**config.mk**
```make
export PLATFORM = asap7
export DESIGN_NAME = sr_latch_driver
export DESIGN_NICKNAME = d
export VERILOG_FILES = /design/src/rtl/sr_drv_pkg.sv /design/src/rtl/sr_input_cond.sv /design/src/rtl/sr_latch_driver.sv
export SDC_FILE = /design/constraint.sdc
export NUM_CORES = 1
export LEC_CHECK = 0
export ABC_AREA = 1
export BUFFER_PORTS_ARGS = -buffer_cell BUFx2_ASAP7_75t_R
export CAP_MARGIN = 30
export CORE_MARGIN = 3
export CORE_UTILIZATION = 45
export CORNER = BC
export CTS_CLUSTER_DIAMETER = 50
export DETAILED_ROUTE_END_ITERATION = 6
export PLACE_DENSITY = 0.66
export SKIP_LAST_GASP = 1
export SYNTH_ARGS = -nofsm -noshare
export SYNTH_HDL_FRONTEND = slang
export SYNTH_SLANG_ARGS = --single-unit
```
**constraint.sdc**
```tcl
# times in ps, capacitances in fF
create_clock -name clk -period 150 [get_ports clk]
set_clock_uncertainty 10 [all_clocks]
set_input_delay 45 -clock clk [delete_from_list [all_inputs] [get_ports clk]]
set_output_delay 45 -clock clk [all_outputs]
set_load 5 [all_outputs]
```
**src/rtl/sr_drv_pkg.sv**
```systemverilog
// rtl/sr_drv_pkg.sv - shared types and default constants for the SR latch command driver
package sr_drv_pkg;

  typedef enum logic [1:0] {
    IDLE  = 2'd0,
    SET_P = 2'd1,
    CLR_P = 2'd2,
    HOLD  = 2'd3
  } state_e;

  typedef enum logic {
    REQ_SET = 1'b0,
    REQ_CLR = 1'b1
  } req_kind_e;

  localparam int DEF_SYNC_STAGES     = 2;
  localparam int DEF_DEBOUNCE_CYCLES = 4;
  localparam int DEF_PULSE_CYCLES    = 2;
  localparam int DEF_HOLDOFF_CYCLES  = 3;
  localparam int DEF_CNT_W           = 8;

endpackage

```
**src/rtl/sr_input_cond.sv**
```systemverilog
// rtl/sr_input_cond.sv - synchronizer, debounce filter and rising-edge request for one raw input
module sr_input_cond
  import sr_drv_pkg::*;
#(
  parameter int SYNC_STAGES     = DEF_SYNC_STAGES,
  parameter int DEBOUNCE_CYCLES = DEF_DEBOUNCE_CYCLES,
  parameter int CNT_W           = DEF_CNT_W
) (
  input  logic clk,
  input  logic rst,
  input  logic din,
  output logic req
);

  localparam logic [CNT_W-1:0] DEB_LAST = CNT_W'(DEBOUNCE_CYCLES - 1);

  logic [SYNC_STAGES-1:0] sync_q, sync_d;
  logic [CNT_W-1:0]       cnt_q, cnt_d;
  logic                   filt_q, filt_d;
  logic                   filt_prev_q, filt_prev_d;
  logic                   req_q, req_d;
  logic                   synced;

  assign synced = sync_q[SYNC_STAGES-1];
  assign req    = req_q;

  // Shift the raw input in, flip the filtered level only after a full run of mismatches.
  always_comb begin
    sync_d      = {sync_q[SYNC_STAGES-2:0], din};
    filt_d      = filt_q;
    cnt_d       = '0;
    if (synced != filt_q) begin
      if (cnt_q == DEB_LAST) begin
        filt_d = synced;
      end else begin
        cnt_d = cnt_q + CNT_W'(1);
      end
    end
    filt_prev_d = filt_q;
    // Only a 0->1 transition of the filtered level is a request.
    req_d       = filt_q & ~filt_prev_q;
  end

  // Conditioning state registers.
  always_ff @(posedge clk or posedge rst) begin
    if (rst) begin
      sync_q      <= '0;
      cnt_q       <= '0;
      filt_q      <= 1'b0;
      filt_prev_q <= 1'b0;
      req_q       <= 1'b0;
    end else begin
      sync_q      <= sync_d;
      cnt_q       <= cnt_d;
      filt_q      <= filt_d;
      filt_prev_q <= filt_prev_d;
      req_q       <= req_d;
    end
  end

endmodule

```
**src/rtl/sr_latch_driver.sv**
```systemverilog
// rtl/sr_latch_driver.sv - turns raw set/clear requests into exclusive fixed-width latch pulses
module sr_latch_driver
  import sr_drv_pkg::*;
#(
  parameter int SYNC_STAGES     = DEF_SYNC_STAGES,
  parameter int DEBOUNCE_CYCLES = DEF_DEBOUNCE_CYCLES,
  parameter int PULSE_CYCLES    = DEF_PULSE_CYCLES,
  parameter int HOLDOFF_CYCLES  = DEF_HOLDOFF_CYCLES,
  parameter int CNT_W           = DEF_CNT_W
) (
  input  logic clk,
  input  logic rst,
  input  logic set_in,
  input  logic clr_in,
  output logic s_out,
  output logic r_out,
  output logic busy,
  output logic q_model,
  output logic conflict_err
);

  localparam int               HOLD_INIT  = (HOLDOFF_CYCLES > 0) ? HOLDOFF_CYCLES - 1 : 0;
  localparam logic [CNT_W-1:0] PULSE_LOAD = CNT_W'(PULSE_CYCLES - 1);
  localparam logic [CNT_W-1:0] HOLD_LOAD  = CNT_W'(HOLD_INIT);

  logic             set_req, clr_req;
  state_e           state_q, state_d;
  logic [CNT_W-1:0] cnt_q, cnt_d;
  logic             s_q, s_d, r_q, r_d;
  logic             q_model_q, q_model_d;
  logic             conflict_q, conflict_d;
  logic             pend_valid_q, pend_valid_d;
  req_kind_e        pend_kind_q, pend_kind_d;
  logic             start;
  req_kind_e        start_kind;

  sr_input_cond #(
    .SYNC_STAGES    (SYNC_STAGES),
    .DEBOUNCE_CYCLES(DEBOUNCE_CYCLES),
    .CNT_W          (CNT_W)
  ) u_set_cond (
    .clk(clk),
    .rst(rst),
    .din(set_in),
    .req(set_req)
  );

  sr_input_cond #(
    .SYNC_STAGES    (SYNC_STAGES),
    .DEBOUNCE_CYCLES(DEBOUNCE_CYCLES),
    .CNT_W          (CNT_W)
  ) u_clr_cond (
    .clk(clk),
    .rst(rst),
    .din(clr_in),
    .req(clr_req)
  );

  assign s_out        = s_q;
  assign r_out        = r_q;
  assign busy         = (state_q != IDLE);
  assign q_model      = q_model_q;
  assign conflict_err = conflict_q;

  // Next state, pulse outputs, model update and pending-slot bookkeeping.
  always_comb begin
    state_d      = state_q;
    cnt_d        = cnt_q;
    s_d          = 1'b0;
    r_d          = 1'b0;
    q_model_d    = q_model_q;
    conflict_d   = 1'b0;
    pend_valid_d = pend_valid_q;
    pend_kind_d  = pend_kind_q;
    start        = 1'b0;
    start_kind   = REQ_SET;

    case (state_q)
      IDLE: begin
        if (set_req || clr_req) begin
          // Clear wins a tie; a fresh request displaces anything left pending.
          start        = 1'b1;
          start_kind   = clr_req ? REQ_CLR : REQ_SET;
          conflict_d   = (set_req && clr_req) || pend_valid_q;
          pend_valid_d = 1'b0;
        end else if (pend_valid_q) begin
          start        = 1'b1;
          start_kind   = pend_kind_q;
          pend_valid_d = 1'b0;
        end
      end
      SET_P, CLR_P: begin
        if (cnt_q == '0) begin
          q_model_d = (state_q == SET_P);
          if (HOLDOFF_CYCLES == 0) begin
            state_d = IDLE;
          end else begin
            state_d = HOLD;
            cnt_d   = HOLD_LOAD;
          end
        end else begin
          cnt_d = cnt_q - CNT_W'(1);
          s_d   = (state_q == SET_P);
          r_d   = (state_q == CLR_P);
        end
      end
      HOLD: begin
        if (cnt_q == '0) begin
          state_d = IDLE;
        end else begin
          cnt_d = cnt_q - CNT_W'(1);
        end
      end
      default: state_d = IDLE;
    endcase

    if (start) begin
      cnt_d = PULSE_LOAD;
      if (start_kind == REQ_CLR) begin
        state_d = CLR_P;
        r_d     = 1'b1;
      end else begin
        state_d = SET_P;
        s_d     = 1'b1;
      end
    end

    // Requests arriving mid-sequence park in the one-deep slot, last one wins.
    if ((state_q != IDLE) && (set_req || clr_req)) begin
      pend_valid_d = 1'b1;
      pend_kind_d  = clr_req ? REQ_CLR : REQ_SET;
      conflict_d   = pend_valid_q || (set_req && clr_req);
    end
  end

  // Registered FSM, counter, outputs and pending slot; reset drops pulses without a clock.
  always_ff @(posedge clk or posedge rst) begin
    if (rst) begin
      state_q      <= IDLE;
      cnt_q        <= '0;
      s_q          <= 1'b0;
      r_q          <= 1'b0;
      q_model_q    <= 1'b0;
      conflict_q   <= 1'b0;
      pend_valid_q <= 1'b0;
      pend_kind_q  <= REQ_SET;
    end else begin
      state_q      <= state_d;
      cnt_q        <= cnt_d;
      s_q          <= s_d;
      r_q          <= r_d;
      q_model_q    <= q_model_d;
      conflict_q   <= conflict_d;
      pend_valid_q <= pend_valid_d;
      pend_kind_q  <= pend_kind_d;
    end
  end

endmodule
```
==> results of run 1 <==
sequential cells by signal (all words and copies together) (netlist names):
name,flops
cnt_q,8
u_clr_cond.cnt_q,8
u_set_cond.cnt_q,8
state_q,2
u_clr_cond.sync_q,2
u_set_cond.sync_q,2
conflict_err,1
pend_kind_q,1
pend_valid_q,1
q_model,1
r_out,1
s_out,1
u_clr_cond.filt_prev_d,1
u_clr_cond.filt_prev_q,1
u_clr_cond.req,1
u_set_cond.filt_prev_d,1
u_set_cond.filt_prev_q,1
u_set_cond.req,1
metal layers:
| layer | vias up | GRT usage (%) | part of all wire (%) |
|---|---|---|---|
| M6 | 0 | 0 | 0 |
| M4 | 8 | 1.30 | 5.9 |
| M1 | 856 | - | - |
| M5 | 0 | 0.686 | 1.2 |
| M3 | 45 | 6.22 | 54 |
| M2 | 1151 | 6.25 | 39 |
| M7 | - | 0 | 0 |
worst max-delay path by stage:
stage / startpoint / to / cells past startpoint
6_report: state_q[1] / busy / 3
5_1_grt: state_q[1] / busy / 3
4_1_cts: state_q[0] / busy / 3
3_5_place_dp: cnt_q[1] / cnt_q[6] / 8
3_3_place_gp: cnt_q[1] / cnt_q[3] / 6
2_1_floorplan: cnt_q[0] / cnt_q[0] / 6
power groups by stage:
stage | combinational, W | sequential [W] | clock (W)
CTS | 0.00113 | 0.000617 | 0.000251
global placement | 0.00102 | 0.000633 | 0
global route | 0.00121 | 0.000624 | 0.000262
detailed placement | 0.00102 | 0.000636 | 0
finish | 0.00115 | 0.000616 | 0.000247
floorplan | 0.000724 | 0.000649 | 0
layout make-up:
| type | instances | area [um^2] | area share, % |
|---|---|---|---|
| flip-flops and latches | 42 | 15.9 | 37.1 |
| clock inverters | 1 | 0.102 | 0.238 |
| repair buffers | 61 | 5.88 | 13.7 |
| well taps | 60 | 1.75 | 4.08 |
| multi-input cells | 135 | 14.9 | 34.7 |
| clock buffers | 7 | 0.671 | 1.56 |
| inverters | 41 | 1.84 | 4.28 |
| tie cells | 42 | 1.84 | 4.28 |
per-stage QoR:
| stage | setup slack, ps | total power (W) | hold WS (ps) |
|---|---|---|---|
| after floorplan | -23.2 | 0.00137 | 20.8 |
| after global placement | -17.1 | 0.00165 | 21.1 |
| after detailed placement | -19.3 | 0.00166 | 21.5 |
| after CTS | -41.8 | 0.00200 | 1.23 |
| after global routing | -45.6 | 0.00209 | 8.43 |
| final | -40.3 | 0.00201 | 7.09 |
logic make-up after synthesis:
group                      after synthesis  synth area share [%]
xor gates and xnor gates                 7                  3.52
buffers and inverters                   43                  6.53
AOI/OAI and AO/OA                       38                  12.9
and+or+nand+nor                         89                  26.6
DFF                                     42                  49.9
adders and majority gates                1                 0.411
other                                    1                 0.137
worst max-delay path, delay by kind of cell (launching register included):
family / cells / cell delay (ps)
buf+inv: 2 / 27
simple gates: 1 / 15
flops: 1 / 53
cells in the final DEF (no fill, tap or decap), types with 13 or more instances in the layout:
cell	synthesis	layout
BUFx3	0	43
DFFASRHQNx1	42	42
TIEHIx1	1	42
INVx1	41	38
NAND2x1	31	24
OAI21x1	15	15
NOR2x1	17	13
BUFx2	0	13
repair_timing:
action                     4_1_cts  5_1_grt
pin swaps                       17       12
hold buffers                     2        2
gates resized for setup         23        8
setup endpoints to repair       21       30
setup buffers                    6        2
hold endpoints to repair         2        2
==> qor.yml, run 1 <==
fillCellCount: 372
synthDistinctLibCells: 25
intPower_w: 0.00121
synth_commonest_cells: "42 x DFFASRHQNx1, 41 x INVx1, 31 x NAND2x1, 17 x NOR2x1"
drc: 0
placed_area_um2: 39.6
clk_latency_ps: 40
wire_per_inst_um: 1.27
drive_above_1_share_pct: 36.2
seq_power_share_pct: 30.6
grt_usage_pct: 2.99
yosys.area.top_type: "DFFASRHQNx1"
p_clk_share_pct: 12.3
path_clk_slew_ps: 28
synth_cells: 221
cp_common_cell: "BUFx6f"
die_w_um: 14.4
worst_pin_slew_ps: 75.6
overflow: 0
final_area_um2: 42.9
initial_core_util_pct: 47.1
grt_pass1_wl_um: 857
ys_async_sr_fraction_pct: 100
outcome: "finished with violations"
fp.dieArea_um2: 208
yosysWarnings: 1
worst_setup_path_start_kind: "flip-flop"
die_y_um: 14.4
ant_nets: 0
layout.nets: 332
p_switching_w: 0.000806
cp_slowest_stage_delay_ps: 53
slowest_stage: "DFFASRHQNx1"
violations: "negative setup slack"
r2r_slack_ps: -25
yosys.area.top_type_share_pct: 49.9
route.m3.wl_um: 267
slew_headroom_pct: 76.4
diodes: 0
hold_class: "input pin to asynchronous set/reset pin"
synthTopCellsByArea: "DFFASRHQNx1 50%, NAND2x1 8.5%, INVx1 5.6%"
pwr-share-comb_pct: 57.2
cts.htree.levels: 2
cts.sinks: 42
hpwl_um: 379
ys_ff_latch: 42
p_leak_nw: 24.3
io_pins: 9
yosysMostFrequentCell: "DFFASRHQNx1"
grt_max_degree: 43
drv_cap: 0
hold_viol: 0
synth_ff_type: "DFFASRHQNx1"
finalMaxSlewViolations: 0
syn2layout_area_growth_pct: 34.4
clk_path_buf_depth: 2
place_congestion: 0.512
firstDrtPassIters: 2
netlist_area_um2: 31.9
power.density_nw_per_um2: 47000
crit_type: "flip-flop to output pin"
critPathMaxFanout: 2
crit_chain: "NAND2x2, BUFx6f, BUFx6f"
finalSetupTns_ps: -339
viasPerCell: 5.30
rsz0062_at_grt: "yes"
end_kind: "output pin"
timing.rr.start: "state_q[0]"
setup_viol: 20
ff2ff_path_depth: 7
r2r_end: "cnt_q[6]"
m4WireLength_um: 29
io_buffers: 8
setup_slack_ps: -40.3
cts-buffers-inserted: 5
final_util_pct: 63.2
drt_iter0_markers: 22
fmax_mhz: 5250
netSwitchingFraction_pct: 40.0
rows: 30
final_cells: 389
vias: 2060
core_area_um2: 67.8
period_share_pct: 127
routed_wl_um: 494
ir_drop_v: 0.00868
arrival_ps: 135
fin_crit_ps: 190
tritoncts: "done"
wl_m2_um: 191
crit_required_ps: 95
synth-seq-area-share_pct: 49.9
root_buffer: "BUFx2"
grt_pass1_vias: 1964
avgSynthCellArea_um2: 0.144
dp.cells: 369
Power figures use the tool's default switching activity.
==> run 2, diff against run 1 <==
CELL_PAD_IN_SITES_DETAIL_PLACEMENT = 1   (was not set)
CELL_PAD_IN_SITES_GLOBAL_PLACEMENT = 1   (was not set)
PLACE_DENSITY = not set   (was 0.66)
PLACE_DENSITY_LB_ADDON = 0.1   (was not set)
==> run 2 against run 1 <==
Effect of this change: the run still ends with negative setup slack unresolved; clock-buffer cell count shrank 1; via count grew 3.4%; sequential power is essentially flat; clock power shrank 20%; wire length grew 22%; register-to-register slack lost 2 ps; critical endpoint unchanged; largest power group unchanged.
==> qor.yml, run 2 (same netlist as run 1, synthesis figures left out) <==
root_buffer: "BUFx2"
final_util_pct: 62.8
hold_viol: 0
clk_path_buf_depth: 2
fmax_mhz: 5260
finalSetupTns_ps: -347
vias: 2131
wire_per_inst_um: 1.54
period_share_pct: 127
crit_buf_inv: 2
end_kind: "output pin"
clk_latency_ps: 40
hold_class: "input pin to flip-flop"
worst_setup_path_start_kind: "flip-flop"
die_y_um: 14.4
layout_common_cells: "49 x BUFx3, 42 x DFFASRHQNx1, 42 x TIEHIx1"
cts.htree.levels: 2
firstDrtPassIters: 2
crit_chain: "NAND2x2, BUFx6f, BUFx6f"
largestRegisters: "cnt_q: 8 flops, u_clr_cond.cnt_q: 8 flops, u_set_cond.cnt_q: 8 flops"
fp.dieArea_um2: 208
critPathMaxFanout: 2
overflow: 0
diodes: 0
syn2layout_area_growth_pct: 33.5
fin_crit_ps: 190
die_w_um: 14.4
total_power_w: 0.00196
drive_above_1_share_pct: 35.5
final_common_cell: "BUFx3"
drt_iter0_markers: 11
drv_cap: 0
slew_headroom_pct: 81.6
io_buffers: 8
ant_nets: 0
grt_pass1_wl_um: 993
hpwl_um: 441
cts-buffers-inserted: 5
setup_slack_ps: -40.3
viasPerCell: 5.44
initial_core_util_pct: 47.1
ir_drop_v: 0.00925
crit_required_ps: 95
tritoncts: "done"
arrival_ps: 135
rows: 30
cp_common_cell: "BUFx6f"
path_clk_slew_ps: 28
cts.sinks: 42
layout.nets: 336
routed_wl_um: 602
power.density_nw_per_um2: 46000
slowest_stage: "DFFASRHQNx1"
rsz0062_at_grt: "yes"
violations: "negative setup slack"
p_leak_nw: 24.5
grt_usage_pct: 3.55
outcome: "finished with violations"
place_ws_ps: -16.4
worst_pin_slew_ps: 59.0
crit_type: "flip-flop to output pin"
critPathTopFamily: "flip-flops"
setup_viol: 21
finalMaxSlewViolations: 0
drc: 0
place_congestion: 0.540
core_area_um2: 67.8
grt_pass1_vias: 2182
grt_max_degree: 43
cp_slowest_stage_delay_ps: 53
io_pins: 9
## run 2: cell count changes in the layout (fill, tap and decap cells not counted), sizes merged
cell,previous run,this run
BUF,68,71
## run 2: metrics by stage
stage	instances	hold slack (ps)	area, um^2
6_report	392	2.64	42.6
5_1_grt	392	0.217	42.6
4_1_cts	387	1.11	41.7
3_5_place_dp	370	21.7	39.7
3_3_place_gp	370	21.2	39.7
2_1_floorplan	262	20.8	33.8
## run 2: final timing paths
kind | start | to | slack [ps] | depth (start not counted)
worst max-delay path | state_q[1] | busy | -40 | 3
worst min-delay path | clr_in | u_clr_cond.sync_q[0] | 3 | 2
worst max register to register | state_q[0] | cnt_q[2] | -27 | 7
worst min register to register | u_set_cond.sync_q[0] | u_set_cond.sync_q[1] | 22 | 1
max in group asynchronous | rst | u_set_cond.cnt_q[4] | 98 | 3
min in group asynchronous | rst | s_out | 10 | 3
## run 2: where the power goes
group | internal (W) | switching, W
registers | 0.000532 | 0.0000862
logic | 0.000564 | 0.000580
clock network | 0.0000583 | 0.000139
total | 0.00115 | 0.000805
## run 2: cell type report
type                       instances  area, um^2
clock buffer                       6       0.437
clock inverter                     1      0.0875
fill                             521        25.2
inverter                          41        1.84
multi-input combinational        135        14.6
sequential                        42        15.9
tap                               60        1.75
tie                               42        1.84
timing repair buffer              65        6.15
## run 2: repair_timing
item | CTS | global route
hold buffers | 2 | 1
hold endpoints to repair | 2 | 1
setup buffers | 8 | 5
pin swaps | 16 | 11
setup endpoints to repair | 24 | 26
gates resized for setup | 18 | 11
## run 2: metal layers
| metal | vias to the layer above | global-route usage [%] | routed length [um] |
|---|---|---|---|
| M1 | 864 | - | - |
| M7 | - | 0 | 0 |
| M6 | 0 | 0 | 0 |
| M2 | 1208 | 6.92 | 232 |
| M5 | 0 | 0.953 | 10 |
| M4 | 9 | 1.20 | 30 |
| M3 | 50 | 7.94 | 328 |
==> run 3, diff against run 2 <==
REMOVE_ABC_BUFFERS = 1   (was not set)
==> run 3 against run 2 <==
Effect of this change: the run still ends with negative setup slack unresolved; combinational power increased by 5%; global-route usage increased by 0.071 points; fmax is 1.5% lower; clock power grew 5%; first-iteration DRC count grew to 2.7 times the previous value; critical path type unchanged; highest routed layer unchanged.
==> qor.yml, run 3 (same netlist as run 1, synthesis figures left out) <==
grt_pass1_vias: 2209
overflow: 0
firstDrtPassIters: 2
cts-buffers-inserted: 5
io_pins: 9
cp_slowest_stage_delay_ps: 54
crit_chain: "NAND2x2, BUFx6f, BUFx6f"
grt_pass1_wl_um: 1010
fin_crit_ps: 193
clk_latency_ps: 41
worst_setup_path_start_kind: "flip-flop"
largestRegisters: "cnt_q: 8 flops, u_clr_cond.cnt_q: 8 flops, u_set_cond.cnt_q: 8 flops"
finalMaxSlewViolations: 0
p_clk_share_pct: 10.2
netSwitchingFraction_pct: 40.9
viasPerCell: 5.45
core_area_um2: 67.8
m4WireLength_um: 28
io_buffers: 8
slowest_stage: "DFFASRHQNx1"
slew_headroom_pct: 83.0
wire_per_inst_um: 1.50
intPower_w: 0.00120
finalSetupTns_ps: -448
arrival_ps: 138
power.density_nw_per_um2: 46400
cts.sinks: 42
fmax_mhz: 5180
path_clk_slew_ps: 30
cts.htree.levels: 2
drive_above_1_share_pct: 38.7
period_share_pct: 129
rows: 30
clk_path_buf_depth: 2
die_y_um: 14.4
fillCellCount: 523
place_ws_ps: -22.1
p_switching_w: 0.000827
syn2layout_area_growth_pct: 36.7
cp_common_cell: "BUFx6f"
routed_wl_um: 600
seq_power_share_pct: 30.5
initial_core_util_pct: 47.1
hold_class: "input pin to flip-flop"
pwr-share-comb_pct: 59.3
vias: 2187
layout_common_cells: "56 x BUFx3, 42 x DFFASRHQNx1, 42 x TIEHIx1"
violations: "negative setup slack"
hold_viol: 0
critPathMaxFanout: 2
grt_max_degree: 43
rsz0062_at_grt: "yes"
end_kind: "output pin"
worst_pin_slew_ps: 54.4
route.m3.wl_um: 337
drt_iter0_markers: 30
die_w_um: 14.4
crit_type: "flip-flop to output pin"
tritoncts: "done"
wl_m2_um: 225
drv_cap: 0
final_common_cell: "BUFx3"
root_buffer: "BUFx2"
place_congestion: 0.541
outcome: "finished with violations"
fp.dieArea_um2: 208
grt_usage_pct: 3.62
layout.nets: 344
p_leak_nw: 25.8
setup_slack_ps: -43.2
diodes: 0
setup_viol: 23
hpwl_um: 453
crit_required_ps: 95
drc: 0
total_power_w: 0.00202
ir_drop_v: 0.00821
ant_nets: 0
-- run 3: through the flow --
step	area, um^2	cells	hold WS, ps	utilization (%)
2_1_floorplan	33.4	260	20.8	-
5_1_grt	43.6	401	0.242	64.3
3_3_place_gp	39.9	373	20.9	58.9
3_5_place_dp	39.9	373	21.4	58.9
4_1_cts	42.5	392	0.431	62.7
6_report	43.6	401	2.28	64.3
-- run 3: final timing paths --
kind	startpoint	end	slack (ps)	depth (start not counted)
max	state_q[0]	busy	-43	3
min	set_in	u_set_cond.sync_q[0]	2	2
max reg2reg	state_q[0]	cnt_q[5]	-32	7
min reg2reg	u_set_cond.sync_q[0]	u_set_cond.sync_q[1]	22	1
max in group asynchronous	rst	u_set_cond.cnt_q[5]	100	3
min in group asynchronous	rst	u_clr_cond.cnt_q[1]	11	3
-- run 3: power groups by stage --
stage | logic (W) | clock network (W) | registers [W]
floorplan | 0.000701 | 0 | 0.000655
global placement | 0.00104 | 0 | 0.000632
detailed placement | 0.00106 | 0 | 0.000635
CTS | 0.00116 | 0.000211 | 0.000618
global route | 0.00126 | 0.000223 | 0.000627
finish | 0.00120 | 0.000207 | 0.000618
-- run 3: final cells by class --
type / instances / area [um^2] / area share, %
Inverter: 41 / 1.87 / 4.28
Clock inverter: 2 / 0.160 / 0.368
Timing Repair Buffer: 73 / 6.94 / 15.9
Clock buffer: 6 / 0.437 / 1.00
Multi-Input combinational cell: 135 / 14.7 / 33.7
Sequential cell: 42 / 15.9 / 36.5
Tie cell: 42 / 1.84 / 4.21
Tap cell: 60 / 1.75 / 4.01
-- run 3: routing by layer --
metal	GRT usage (%)	share of wire, %	up-vias
M7	0	0	-
M3	8.32	56	57
M5	0.782	1.5	0
M6	0	0	0
M1	-	-	881
M2	6.97	38	1239
M4	1.22	4.7	10
-- run 3: critical path: cells and delay by family (launching register included) --
family	cells	cell delay, ps
flip-flops	1	54
buffers and inverters	2	27
AND/OR/NAND/NOR	1	16
-- run 3: timing repair --
| action | 4_1_cts | 5_1_grt |
|---|---|---|
| setup buffers | 9 | 9 |
| cloned | 0 | 0 |
| pin swaps | 21 | 16 |
| hold buffers | 2 | 1 |
| gates resized for setup | 27 | 10 |
| hold endpoints to repair | 2 | 1 |
| endpoints found under the setup margin | 23 | 31 |
